File: src/rtl/instr_fetch_unit_if.sv
// Fetch-side bundle: instruction memory read port, decode handshake and redirect.
interface instr_fetch_unit_if;
    logic [31:0] A_IM;
    logic [31:0] RD_IM;
    logic        out_valid;
    logic        out_ready;
    logic [31:0] out_instr;
    logic [31:0] out_pc;
    logic        redirect;
    logic [31:0] redirect_pc;
    logic        misalign_err;

    modport master (
        output A_IM,
        input  RD_IM,
        output out_valid,
        input  out_ready,
        output out_instr,
        output out_pc,
        input  redirect,
        input  redirect_pc,
        output misalign_err
    );

    modport slave (
        input  A_IM,
        output RD_IM,
        input  out_valid,
        output out_ready,
        input  out_instr,
        input  out_pc,
        output redirect,
        output redirect_pc,
        input  misalign_err
    );
endinterface

File: src/rtl/instr_fetch_unit.sv
// Fetch unit: owns the PC, issues one-deep memory reads and buffers
// {pc, instr} pairs in a prefetch FIFO for decode.
module instr_fetch_unit #(
    parameter logic [31:0] RESET_PC   = 32'h0000_0000,
    parameter int          FIFO_DEPTH = 4,
    parameter logic [31:0] PC_STEP    = 32'd4
) (
    input  logic                CLK,
    input  logic                RST,
    instr_fetch_unit_if.master  bus
);

    localparam int PW = $clog2(FIFO_DEPTH);
    localparam int CW = PW + 1;

    typedef enum logic [1:0] {
        BOOT,
        RUN,
        FLUSH,
        ERR
    } state_t;

    typedef struct packed {
        logic [31:0] pc;
        logic [31:0] instr;
    } entry_t;

    state_t         state, state_n;
    logic [31:0]    pc, pc_n;
    logic [31:0]    req_pc, req_pc_n;
    logic           inflight, inflight_n;
    logic           discard, discard_n;
    logic [PW-1:0]  wptr, wptr_n;
    logic [PW-1:0]  rptr, rptr_n;
    logic [CW-1:0]  count, count_n;
    entry_t         fifo [FIFO_DEPTH];

    logic           redir;
    logic           credit_ok;
    logic           issue;
    logic           push;
    logic           pop;
    entry_t         head;

    assign head             = fifo[rptr];
    assign bus.A_IM         = pc;
    assign bus.out_valid    = (count != '0);
    assign bus.out_instr    = bus.out_valid ? head.instr : 32'h0;
    assign bus.out_pc       = bus.out_valid ? head.pc : 32'h0;
    assign bus.misalign_err = (state == ERR);

    // Credit check counts the in-flight word so a response always has a slot.
    assign redir     = bus.redirect && (state != BOOT);
    assign credit_ok = (count + CW'(inflight)) < CW'(FIFO_DEPTH);
    assign issue     = (state == RUN) && !redir && credit_ok;
    assign push      = inflight && !discard && !redir;
    assign pop       = bus.out_valid && bus.out_ready;

    always_comb begin
        state_n    = state;
        pc_n       = pc;
        req_pc_n   = req_pc;
        inflight_n = issue;
        discard_n  = 1'b0;
        wptr_n     = wptr;
        rptr_n     = rptr;
        count_n    = count;

        if (push) wptr_n = wptr + PW'(1);
        if (pop)  rptr_n = rptr + PW'(1);

        unique case (1'b1)
            push && !pop: count_n = count + CW'(1);
            pop && !push: count_n = count - CW'(1);
            default:      count_n = count;
        endcase

        if (issue) begin
            req_pc_n = pc;
            pc_n     = pc + PC_STEP;
        end

        unique case (state)
            BOOT:  state_n = RUN;
            RUN:   state_n = RUN;
            FLUSH: state_n = RUN;
            ERR:   state_n = ERR;
        endcase

        // Redirect clears the queue; an old head popped this cycle is still taken.
        if (redir) begin
            discard_n = inflight;
            pc_n      = bus.redirect_pc;
            wptr_n    = '0;
            rptr_n    = '0;
            count_n   = '0;
            state_n   = (bus.redirect_pc[1:0] == 2'b00) ? FLUSH : ERR;
        end
    end

    always_ff @(posedge CLK) begin
        if (RST) begin
            state    <= BOOT;
            pc       <= RESET_PC;
            req_pc   <= RESET_PC;
            inflight <= 1'b0;
            discard  <= 1'b0;
            wptr     <= '0;
            rptr     <= '0;
            count    <= '0;
        end else begin
            state    <= state_n;
            pc       <= pc_n;
            req_pc   <= req_pc_n;
            inflight <= inflight_n;
            discard  <= discard_n;
            wptr     <= wptr_n;
            rptr     <= rptr_n;
            count    <= count_n;
        end
    end

    always_ff @(posedge CLK) begin
        if (push && !RST) begin
            fifo[wptr] <= '{pc: req_pc, instr: bus.RD_IM};
        end
    end

endmodule
File: src/flat_wrapper.sv
// flat-port wrapper written by rule: the top's interface ports become plain ports
module instr_fetch_unit_flat 
#(
    parameter logic [31:0] RESET_PC   = 32'h0000_0000,
    parameter int          FIFO_DEPTH = 4,
    parameter logic [31:0] PC_STEP    = 32'd4
)
  (CLK, RST, bus_A_IM, bus_RD_IM, bus_out_valid, bus_out_ready, bus_out_instr, bus_out_pc, bus_redirect, bus_redirect_pc, bus_misalign_err);
  instr_fetch_unit_if bus_i ();
  input  logic CLK;
  input  logic RST;
  output wire logic [$bits(bus_i.A_IM)-1:0] bus_A_IM;
  input wire logic [$bits(bus_i.RD_IM)-1:0] bus_RD_IM;
  output wire logic [$bits(bus_i.out_valid)-1:0] bus_out_valid;
  input wire logic [$bits(bus_i.out_ready)-1:0] bus_out_ready;
  output wire logic [$bits(bus_i.out_instr)-1:0] bus_out_instr;
  output wire logic [$bits(bus_i.out_pc)-1:0] bus_out_pc;
  input wire logic [$bits(bus_i.redirect)-1:0] bus_redirect;
  input wire logic [$bits(bus_i.redirect_pc)-1:0] bus_redirect_pc;
  output wire logic [$bits(bus_i.misalign_err)-1:0] bus_misalign_err;
  assign bus_A_IM = bus_i.A_IM;
  assign bus_i.RD_IM = bus_RD_IM;
  assign bus_out_valid = bus_i.out_valid;
  assign bus_i.out_ready = bus_out_ready;
  assign bus_out_instr = bus_i.out_instr;
  assign bus_out_pc = bus_i.out_pc;
  assign bus_i.redirect = bus_redirect;
  assign bus_i.redirect_pc = bus_redirect_pc;
  assign bus_misalign_err = bus_i.misalign_err;
  instr_fetch_unit #(.RESET_PC(RESET_PC), .FIFO_DEPTH(FIFO_DEPTH), .PC_STEP(PC_STEP)) u_core (.CLK(CLK), .RST(RST), .bus(bus_i));
endmodule
File: config.mk
export PLATFORM = ihp-sg13g2
export DESIGN_NAME = instr_fetch_unit_flat
export DESIGN_NICKNAME = d
export VERILOG_FILES = /design/src/rtl/instr_fetch_unit_if.sv /design/src/rtl/instr_fetch_unit.sv /design/src/flat_wrapper.sv
export SDC_FILE = /design/constraint.sdc
export NUM_CORES = 1
export LEC_CHECK = 0
export BUFFER_PORTS_ARGS = -buffer_cell sg13g2_buf_2
export CAP_MARGIN = 20
export CORE_ASPECT_RATIO = 1.1
export CORE_MARGIN = 20
export CORE_UTILIZATION = 53
export DETAILED_ROUTE_END_ITERATION = 10
export PLACE_DENSITY_LB_ADDON = 0.2
export SLEW_MARGIN = 15
export SYNTH_ARGS = -nofsm -noshare
export SYNTH_HDL_FRONTEND = slang
export SYNTH_SLANG_ARGS = --single-unit
File: constraint.sdc
create_clock -name CLK -period 1.2 [get_ports CLK]
set_input_delay 0.12 -clock CLK [delete_from_list [all_inputs] [get_ports CLK]]
set_output_delay 0.12 -clock CLK [all_outputs]
set_load 0.01 [all_outputs]
==> summary.md, run 1 <==
| Metric | Value |
|---|---|
| # port buffers | `165` |
| Cells after DPL | `1790` |
| Final instance area | `40000 um2` |
| Clock period minus worst slack | `1.38 ns` |
| Layout Cells excl Fill | `1918` |
| PD cells | `685 nW/um2` |
| Drt first pass iters | `5` |
| Worst hold path type | `in2reg` |
| Critical path, cell by cell | `buf_16 > buf_16 > mux4_1 > and2_1 > buf_2` |
| Worst slew margin | `90.2%` |
| Crit. End Element | `primary output` |
| CTS tree | `built` |
| Clock share of power | `35.1%` |
| Clock Skews | `0.00979 ns` |
| Status | `finished, violations left` |
| Final period util | `115%` |
| DP Worst Slack | `-0.229 ns` |
| Vias per cell | `5.79` |
| Post-synthesis simple-gate area fraction | `8.85%` |
| Clock latency at the later pin of the worst-skew pair | `0.32 ns` |
| Final Util | `76.2%` |
| Area after DPL | `33900 um2` |
| Leak Pwr | `1.18 uW` |
| Critical path type | `reg2out` |
| Share of cells above drive strength 1 | `26.2%` |
| Top Ports | `166` |
| RSZ-0062 raised after global routing | `yes` |
| Initial core utilization | `54.2%` |
| Mapped Avg Cell Area | `24.1 um2` |
| Worst-path clk slew | `0.03 ns` |
| Worst path max stage delay | `0.27 ns` |
| Detailed-route via count | `11113` |
| Int Power | `23200 uW` |
| FMAX | `0.726 GHz` |
| Worst VDD drop | `13.3 mV` |
| Xor and xnor fraction of the mapped netlist area | `0.511%` |
| Sw Share | `15.4%` |
| Layout area overhead | `40.6%` |
| Top FF cell, synth | `dfrbpq_1` |
| FF+latch count, synth | `333` |
| Hold Fails Final Rpt | `0` |
| Clock tree root buffer cell | `buf_8` |
| CP Data Required Time | `1.08 ns` |
| CP most frequent cell | `buf_16` |
| Initial antenna violation count | `0` |
| Post-synthesis mux area share | `25.0%` |
| Seq/Total Area, Yosys | `57.4%` |
| Post-Syn Area | `28400 um2` |
| Failing checks | `setup timing` |
| Average wire per standard cell | `29.9 um` |
| Total GRT Usage | `9.73%` |
| YS warnings | `1` |
| Setup ws final | `-0.177 ns` |
| Die height | `283 um` |
| Synth top area share | `57.4%` |
| Largest family of logic cells by synthesized area | `multiplexers` |
| Die ar. | `73800 um2` |
| H-tree lvl count | `3` |
| Max_cap viols | `0` |
| Max-fanout violation count | `0` |
| CP startpoint kind | `register` |
| CTS Sinks | `333` |
| Core area | `52500 um2` |
| Compound-Gate Fraction of Synth Area | `4.12%` |
| Die Width | `261 um` |
| DRT iter0 DRCs | `603` |
| Sequential fraction of design power | `58.2%` |
| First-pass GRT wire length | `85700 um` |
| CTS Buf Count | `51` |
| Nets | `1981` |
| Antenna Cells | `0` |
| Area contributors post-synth | `dfrbpq_1 57%, mux2_1 16%, mux4_1 8.6%, and2_1 2.4%, nand2_1 2.1%` |
| Distinct cells, synth | `34` |
| Post-synth top cells | `333 x dfrbpq_1, 258 x mux2_1, 83 x nand2_1` |
| Clock buffer depth | `3` |
| HPWL Detailed | `40400 um` |
| CP Max Fanout | `8` |
| Most common cell in the netlist | `dfrbpq_1` |
| Crit path DAT | `1.26 ns` |
| Slew Viols, Final | `0` |
| Switching power | `4210 uW` |
| GRT overflow | `0` |
| Crit-path slowest cell | `mux4_1` |
| Tap cells | `0` |
| Total Wirelength | `57300 um` |
| ANT nets after route | `0` |
| Final setup fails | `380` |
| Least-Margin Pin Slew | `0.245 ns` |
| # rows | `63` |
| Vias in the first global route | `12045` |
| Logic pwr share | `6.7%` |
| Cell taking the most area after synthesis | `dfrbpq_1` |
| Largest net degree at the start of global routing | `9` |
| Post-route setup TNS | `-26.63 ns` |
| DRC violation count after routing | `0` |
| Mapped Cells | `1180` |
| Routability Congestion | `0.542` |
## state kept, by name (all words and copies together) (netlist names), named ones only
signal	count
u_core.count	3
u_core.rptr	2
u_core.discard	1
u_core.state	2
u_core.req_pc	32
u_core.inflight	1
u_core.wptr	2
u_core.fifo	256
u_core.bus.A_IM	32
## layout by cell type, fill, tap and decap left out, types with 5 or more instances in the layout
cell	count
dfrbpq_2	8
a21o_1	7
tiehi	333
inv_1	16
and4_1	9
nor3_2	10
buf_16	111
nor3_1	8
mux2_1	258
a221oi_1	6
and2_2	7
dlygate4sd3_1	26
nor2b_1	5
nor4_1	8
a22oi_1	24
a21oi_2	29
nand3_1	21
buf_1	97
mux4_1	64
and2_1	67
nand2_2	54
buf_4	16
nand4_1	10
dfrbpq_1	325
xnor2_1	7
a21oi_1	35
buf_2	187
nand2_1	30
o21ai_1	17
nor2_1	27
buf_8	69
## per-stage QoR
step                power (uW)  hold WS, ns
floorplan                17000        0.226
CTS                      27300     0.000212
detailed placement       17500        0.308
global route             28000      0.00116
finish                   27400       0.0275
global placement         17400        0.307
## power groups by stage
stage	sequential (uW)	combinational (uW)	clock (uW)
after global placement	16000	1420	0
after global routing	16000	1970	10100
after CTS	15900	1670	9690
after floorplan	16000	995	0
final	15900	1820	9620
after detailed placement	16000	1440	0
## kinds of logic (layout without fill, tap and decap cells)
logic type                after synthesis  in the layout
DFF                                   333            333
muxes                                 322            322
buffers and inverters                 116            522
xor gates and xnor gates               10             10
and+or+nand+nor                       280            280
AOI/OAI and AO/OA                     118            118
other                                   1            333
## cell type report
class	count	area, um2
fill	1913	12500
timing repair buffer	448	7310
inverter	16	87.1
clock buffer	58	2410
multi-input combinational	730	11400
tie	333	2420
sequential	333	16300
## repair_timing
action                                 in CTS  in global routing
hold buffers                               25                  1
setup buffers                              35                 13
gates resized for setup                   205                113
endpoints found under the hold margin      63                  3
setup endpoints to repair                 380                388
pin swaps                                  68                 43
## per-layer routing
layer | up-vias | track usage (%) | wire, um
Metal3 | 223 | 15.4 | 24200
Metal1 | 5750 | - | -
Metal4 | 0 | 0.0933 | 1330
Metal2 | 5140 | 24.3 | 31800
Metal5 | - | 0 | 0
## critical path, delay by kind of cell, from the launching register on
| family | cells | cell delay (ns) |
|---|---|---|
| simple gates | 1 | 0.10 |
| mux | 1 | 0.27 |
| flops | 1 | 0.26 |
| buf+inv | 3 | 0.31 |
## final timing paths
path | end | slack [ns] | startpoint | depth (start not counted)
worst min-delay path | u_core.bus.A_IM[15]$_SDFFE_PP0P_ | 0.03 | bus_redirect_pc[15] | 3
worst max register to register | u_core.bus.A_IM[19]$_SDFFE_PP0P_ | -0.14 | u_core.count[0]$_SDFFE_PP0P_ | 10
worst max-delay path | bus_out_instr[9] | -0.18 | register | 5
worst min register to register | u_core.fifo[0][29]$_DFFE_PP_ | 0.31 | u_core.fifo[0][29]$_DFFE_PP_ | 1
Power figures use the tool's default switching activity.
==> run 2, diff against run 1 <==
ABC_AREA = 1   (was default)
CORE_UTILIZATION = 55   (was 53)
clock period = 1.49 ns   (was 1.2 ns; I/O delays follow)
==> summary.md, run 2 <==
| Metric | Value |
|---|---|
| CP startpoint kind | `register` |
| Most common cell after layout, fill and taps aside | `o21ai_1` |
| Worst-path clk slew | `0.03 ns` |
| Leading cell types in the layout, fill and taps excluded | `366 x o21ai_1, 333 x tiehi, 328 x dfrbpq_1` |
| Crit path DAT | `2.21 ns` |
| Routability Congestion | `0.549` |
| Clock latency at the later pin of the worst-skew pair | `0.32 ns` |
| Final setup fails | `16` |
| Worst path max stage delay | `0.19 ns` |
| YS warnings | `1` |
| Final period util | `136%` |
| DP Worst Slack | `-0.508 ns` |
| Top FF cell, synth | `dfrbpq_1` |
| Total GRT Usage | `10.2%` |
| Most common cell in the netlist | `o21ai_1` |
| Post-Syn Area | `28500 um2` |
| Hold Fails Final Rpt | `0` |
| DRC violation count after routing | `0` |
| Switching power | `3810 uW` |
| Status | `finished, violations left` |
| Area contributors post-synth | `dfrbpq_1 57%, o21ai_1 12%, nand2_1 7.5%, a21oi_1 5.9%, nand2b_1 4.4%` |
| Clock Skews | `0.0110 ns` |
| Layout area overhead | `30.1%` |
| Worst VDD drop | `19.0 mV` |
| Initial core utilization | `56.1%` |
| Largest net degree at the start of global routing | `9` |
| Critical path type | `reg2reg` |
| CTS Buf Count | `51` |
| Distinct cells, synth | `28` |
| Flop2flop setup slack | `-0.53 ns` |
| CTS tree | `built` |
| FF+latch count, synth | `333` |
| Average wire per standard cell | `22.2 um` |
| Nets | `2600` |
| Post-synth top cells | `366 x o21ai_1, 333 x dfrbpq_1, 294 x nand2_1` |
| Share of cells above drive strength 1 | `15.9%` |
| HPWL Detailed | `42600 um` |
| Max reg flops | `256` |
| # rows | `62` |
| GRT overflow | `0` |
| Vias in the first global route | `14039` |
| Top Ports | `166` |
| Clock buffer depth | `3` |
| Worst hold path type | `in2reg` |
| Crit-path slowest cell | `dfrbpq_2` |
| Mapped Cells | `1812` |
| Drt first pass iters | `5` |
| CP Max Fanout | `2` |
| # port buffers | `165` |
| Die height | `279 um` |
| PD cells | `609 nW/um2` |
| Final instance area | `37100 um2` |
| Clock share of power | `34.2%` |
| Max-fanout violation count | `0` |
| Fin Hold WS | `0.0275 ns` |
| Post-route setup TNS | `-5.21 ns` |
| Cell taking the most area after synthesis | `dfrbpq_1` |
| CTS Sinks | `333` |
| Logic pwr share | `8.0%` |
| Synth top area share | `57.3%` |
| Max_cap viols | `0` |
| Tot Pwr | `22600 uW` |
| Int Power | `18800 uW` |
| Clock tree root buffer cell | `buf_8` |
| Setup ws final | `-0.534 ns` |
| RSZ-0062 raised after global routing | `yes` |
| Clock period minus worst slack | `2.02 ns` |
| Least-Margin Pin Slew | `0.339 ns` |
| Sw Share | `16.9%` |
| Die Width | `257 um` |
| Slew Viols, Final | `0` |
| Area after DPL | `33800 um2` |
| CP top delay family | `simple AND/OR/NAND/NOR gates` |
| Antenna Cells | `0` |
| Die ar. | `71600 um2` |
| First-pass GRT wire length | `88900 um` |
| Mapped Avg Cell Area | `15.7 um2` |
| ANT nets after route | `0` |
| Leak Pwr | `1.08 uW` |
| Most flops, register | `u_core.fifo` |
| CP Data Required Time | `1.67 ns` |
| Detailed-route via count | `13829` |
| Tap cells | `0` |
| Worst path bufs/invs | `1` |
| Total Wirelength | `56300 um` |
| Critical path, cell by cell | `nand2_2 > nor3_2 > nand4_1 > nor3_2 > nand4_1 > nor3_2 > nand4_1 > nor3_2 > nand4_1 > buf_2 > nor2_2 > nand2_2 > nand2b_1 > nand3_1 > a21oi_2` |
| DRT iter0 DRCs | `653` |
| Failing checks | `setup timing` |
| Crit. End Element | `register` |
| Sequential fraction of design power | `57.8%` |
| Vias per cell | `5.45` |
| H-tree lvl count | `3` |
| Worst slew margin | `86.5%` |
| Seq/Total Area, Yosys | `57.3%` |
| Initial antenna violation count | `0` |
| FMAX | `0.494 GHz` |
| Core area | `50700 um2` |
| # fillers | `2341` |
## run 2: cell count changes after synthesis, moves of 64 or more
cell	before	now
a21oi_1	64	184
inv_1	16	169
mux2_1	258	0
nand3_1	21	89
buf_1	51	129
o21ai_1	17	366
mux4_1	64	0
nand2b_1	2	139
nand2_1	83	294
and2_1	74	0
## run 2: worst register-to-register path: cells and delay by family (launching register included)
kind / cells / stage delay (ns)
simple gates: 13 / 1.46
flops: 1 / 0.19
buf+inv: 1 / 0.14
compound gates: 1 / 0.09
## run 2: per-layer routing
metal   part of all wire, %  GRT usage, %  up-vias  wire, um
Metal5               0.0036             0        -         2
Metal4                  3.2         0.304        2      1830
Metal3                   43          15.9      307     24300
Metal2                   54          25.5     6152     30200
Metal1                    -             -     7368         -
## run 2: worst paths after layout
check	startpoint	to	depth (start not counted)
min	bus_redirect_pc[25]	u_core.bus.A_IM[25]$_SDFFE_PP0P_	3
max	u_core.bus.A_IM[3]$_SDFFE_PP0P_	u_core.bus.A_IM[28]$_SDFFE_PP0P_	15
max reg2reg	u_core.bus.A_IM[3]$_SDFFE_PP0P_	u_core.bus.A_IM[28]$_SDFFE_PP0P_	15
min reg2reg	u_core.fifo[1][25]$_DFFE_PP_	u_core.fifo[1][25]$_DFFE_PP_	2
## run 2: layout make-up
| cell class | count | area (um2) | area share (%) |
|---|---|---|---|
| Clock buffer | 58 | 2410 | 6.51 |
| Inverter | 169 | 929 | 2.51 |
| Multi-Input combinational cell | 1175 | 10400 | 28.0 |
| Sequential cell | 333 | 16300 | 44.0 |
| Tie cell | 333 | 2420 | 6.52 |
| Timing Repair Buffer | 469 | 4610 | 12.4 |
## run 2: power groups by stage
stage	Clock, uW	Sequential, uW	Combinational (uW)
floorplan	0	13100	1030
CTS	7800	13100	1680
global route	8140	13100	2010
detailed placement	0	13100	1600
global placement	0	13100	1560
finish	7740	13100	1800
## run 2: cells by family (layout without fill, tap and decap cells)
family                    Yosys count  count (layout)  share of synthesized area, %
and+or+nand+nor                   593             593                          17.0
AOI/OAI and AO/OA                 577             577                          18.6
DFF                               333             333                          57.3
buffers and inverters             303             696                          6.86
xor gates and xnor gates            5               5                         0.255
other                               1             333                        0.0255
## run 2: through the flow
| stage | util, % | std cells |
|---|---|---|
| after detailed placement | 66.5 | 2454 |
| after global routing | 73.1 | 2537 |
| after global placement | 66.5 | 2453 |
| after floorplan | - | 2144 |
| after CTS | 72.0 | 2527 |
| final | 73.1 | 2537 |
## run 2: timing repair
| item | 4_1_cts | 5_1_grt |
|---|---|---|
| endpoints found under the setup margin | 86 | 330 |
| pin swaps | 3 | 20 |
| hold buffers | 4 | 0 |
| endpoints found under the hold margin | 4 | 0 |
| gates resized for setup | 54 | 109 |
| setup buffers | 11 | 13 |
==> run 3, diff against run 2 <==
ABC_AREA = default   (was 1)
==> summary.md, run 3 (same netlist as run 1, synthesis figures left out) <==
| Metric | Value |
|---|---|
| Status | `completed` |
| Worst hold path type | `in2reg` |
| Least-Margin Pin Slew | `0.285 ns` |
| Total Wirelength | `52000 um` |
| CTS Buf Count | `51` |
| Area after DPL | `32900 um2` |
| Drt first pass iters | `5` |
| Crit. End Element | `register` |
| CP Max Fanout | `8` |
| Vias per cell | `5.80` |
| Slew Viols, Final | `0` |
| Clock latency at the later pin of the worst-skew pair | `0.32 ns` |
| Top Ports | `166` |
| Initial core utilization | `56.0%` |
| CP top delay family | `simple AND/OR/NAND/NOR gates` |
| Core area | `50700 um2` |
| First-pass GRT wire length | `80400 um` |
| Largest net degree at the start of global routing | `9` |
| CTS tree | `built` |
| Clock Skews | `0.00598 ns` |
| Worst path max stage delay | `0.33 ns` |
| Crit-path slowest cell | `or4_1` |
| Tap cells | `0` |
| Nets | `1869` |
| GRT overflow | `0` |
| Die Width | `257 um` |
| Tot Pwr | `21700 uW` |
| Vias in the first global route | `11396` |
| Leading cell types in the layout, fill and taps excluded | `333 x tiehi, 331 x dfrbpq_1, 258 x mux2_1` |
| CTS Sinks | `333` |
| DRC violation count after routing | `0` |
| CP Data Required Time | `1.68 ns` |
| Post-route setup TNS | `0 ns` |
| HPWL Detailed | `39700 um` |
| Antenna Cells | `0` |
| Final instance area | `35600 um2` |
| Most flops, register | `u_core.fifo` |
| H-tree lvl count | `3` |
| Most common cell after layout, fill and taps aside | `tiehi` |
| Routability Congestion | `0.556` |
| Max-fanout violation count | `0` |
| # rows | `62` |
| Critical path type | `reg2reg` |
| Detailed-route via count | `10475` |
| Layout area overhead | `25.1%` |
| Worst-path clk slew | `0.03 ns` |
| Crit path DAT | `1.62 ns` |
| Max_cap viols | `0` |
| Critical path, cell by cell | `nand4_1 > or4_1 > nor3_2 > mux2_1 > a21oi_1` |
| CP startpoint kind | `register` |
| # port buffers | `165` |
| Clock buffer depth | `3` |
| Max reg flops | `256` |
| Leak Pwr | `1.21 uW` |
| FMAX | `0.699 GHz` |
| Final period util | `96.1%` |
| PD cells | `611 nW/um2` |
| Average wire per standard cell | `28.8 um` |
| Total GRT Usage | `9.48%` |
| Clock period minus worst slack | `1.43 ns` |
| Clock tree root buffer cell | `buf_8` |
| Worst path bufs/invs | `0` |
| Die ar. | `71500 um2` |
| Die height | `278 um` |
| Share of cells above drive strength 1 | `17.1%` |
| DRT iter0 DRCs | `448` |
| Worst VDD drop | `9.39 mV` |
| Hold Fails Final Rpt | `0` |
| Worst slew margin | `88.6%` |
| ANT nets after route | `0` |
| Final setup fails | `0` |
| Initial antenna violation count | `0` |
-- run 3: what timing repair did --
action | in CTS | in global routing
setup buffers | 1 | 8
gates resized for setup | 17 | 21
hold buffers | 0 | 1
pin swaps | 1 | 7
endpoints found under the hold margin | 0 | 1
setup endpoints to repair | 34 | 202
-- run 3: area by class of cell --
type,instances,area [um2]
sequential,333,16300
fill,2189,15200
multi-input combinational,730,11000
timing repair buffer,336,3360
tie,333,2420
clock buffer,58,2410
inverter,16,87.1
-- run 3: path summary, 6_finish.rpt --
path | slack, ns | endpoint | depth (start not counted) | start
max | 0.06 | u_core.bus.A_IM[24]$_SDFFE_PP0P_ | 5 | u_core.bus.A_IM[10]$_SDFFE_PP0P_
min | 0.03 | u_core.bus.A_IM[0]$_SDFFE_PP0P_ | 3 | bus_redirect_pc[0]
max reg2reg | 0.06 | u_core.bus.A_IM[24]$_SDFFE_PP0P_ | 5 | u_core.bus.A_IM[10]$_SDFFE_PP0P_
min reg2reg | 0.31 | u_core.discard$_SDFF_PP0_ | 1 | u_core.inflight$_SDFF_PP0_
-- run 3: per-layer routing --
metal	up-vias	wire (um)	GRT usage, %
Metal1	5508	-	-
Metal2	4783	27700	23.3
Metal3	182	23300	15.4
Metal4	2	926	0.0488
Metal5	-	16	0
-- run 3: stage by stage --
stage	utilization, %	hold slack, ns	std cells	worst slack [ns]
floorplan	-	0.255	1512	0.122
global placement	64.8	0.296	1738	0.0443
detailed placement	64.8	0.300	1738	0.0157
CTS	69.7	0.00158	1797	0.00392
global route	70.1	0.00435	1806	-0.0126
finish	70.1	0.0333	1806	0.0588
-- run 3: tightest hold or removal path, cell delays in order --
cell,delay [ns]
buf_2,0.06
nand2_1,0.04
a21oi_1,0.06
-- run 3: power breakdown --
| part | switching, uW | internal, uW |
|---|---|---|
| clock network | 2620 | 5140 |
| registers | 168 | 12700 |
| logic | 516 | 627 |
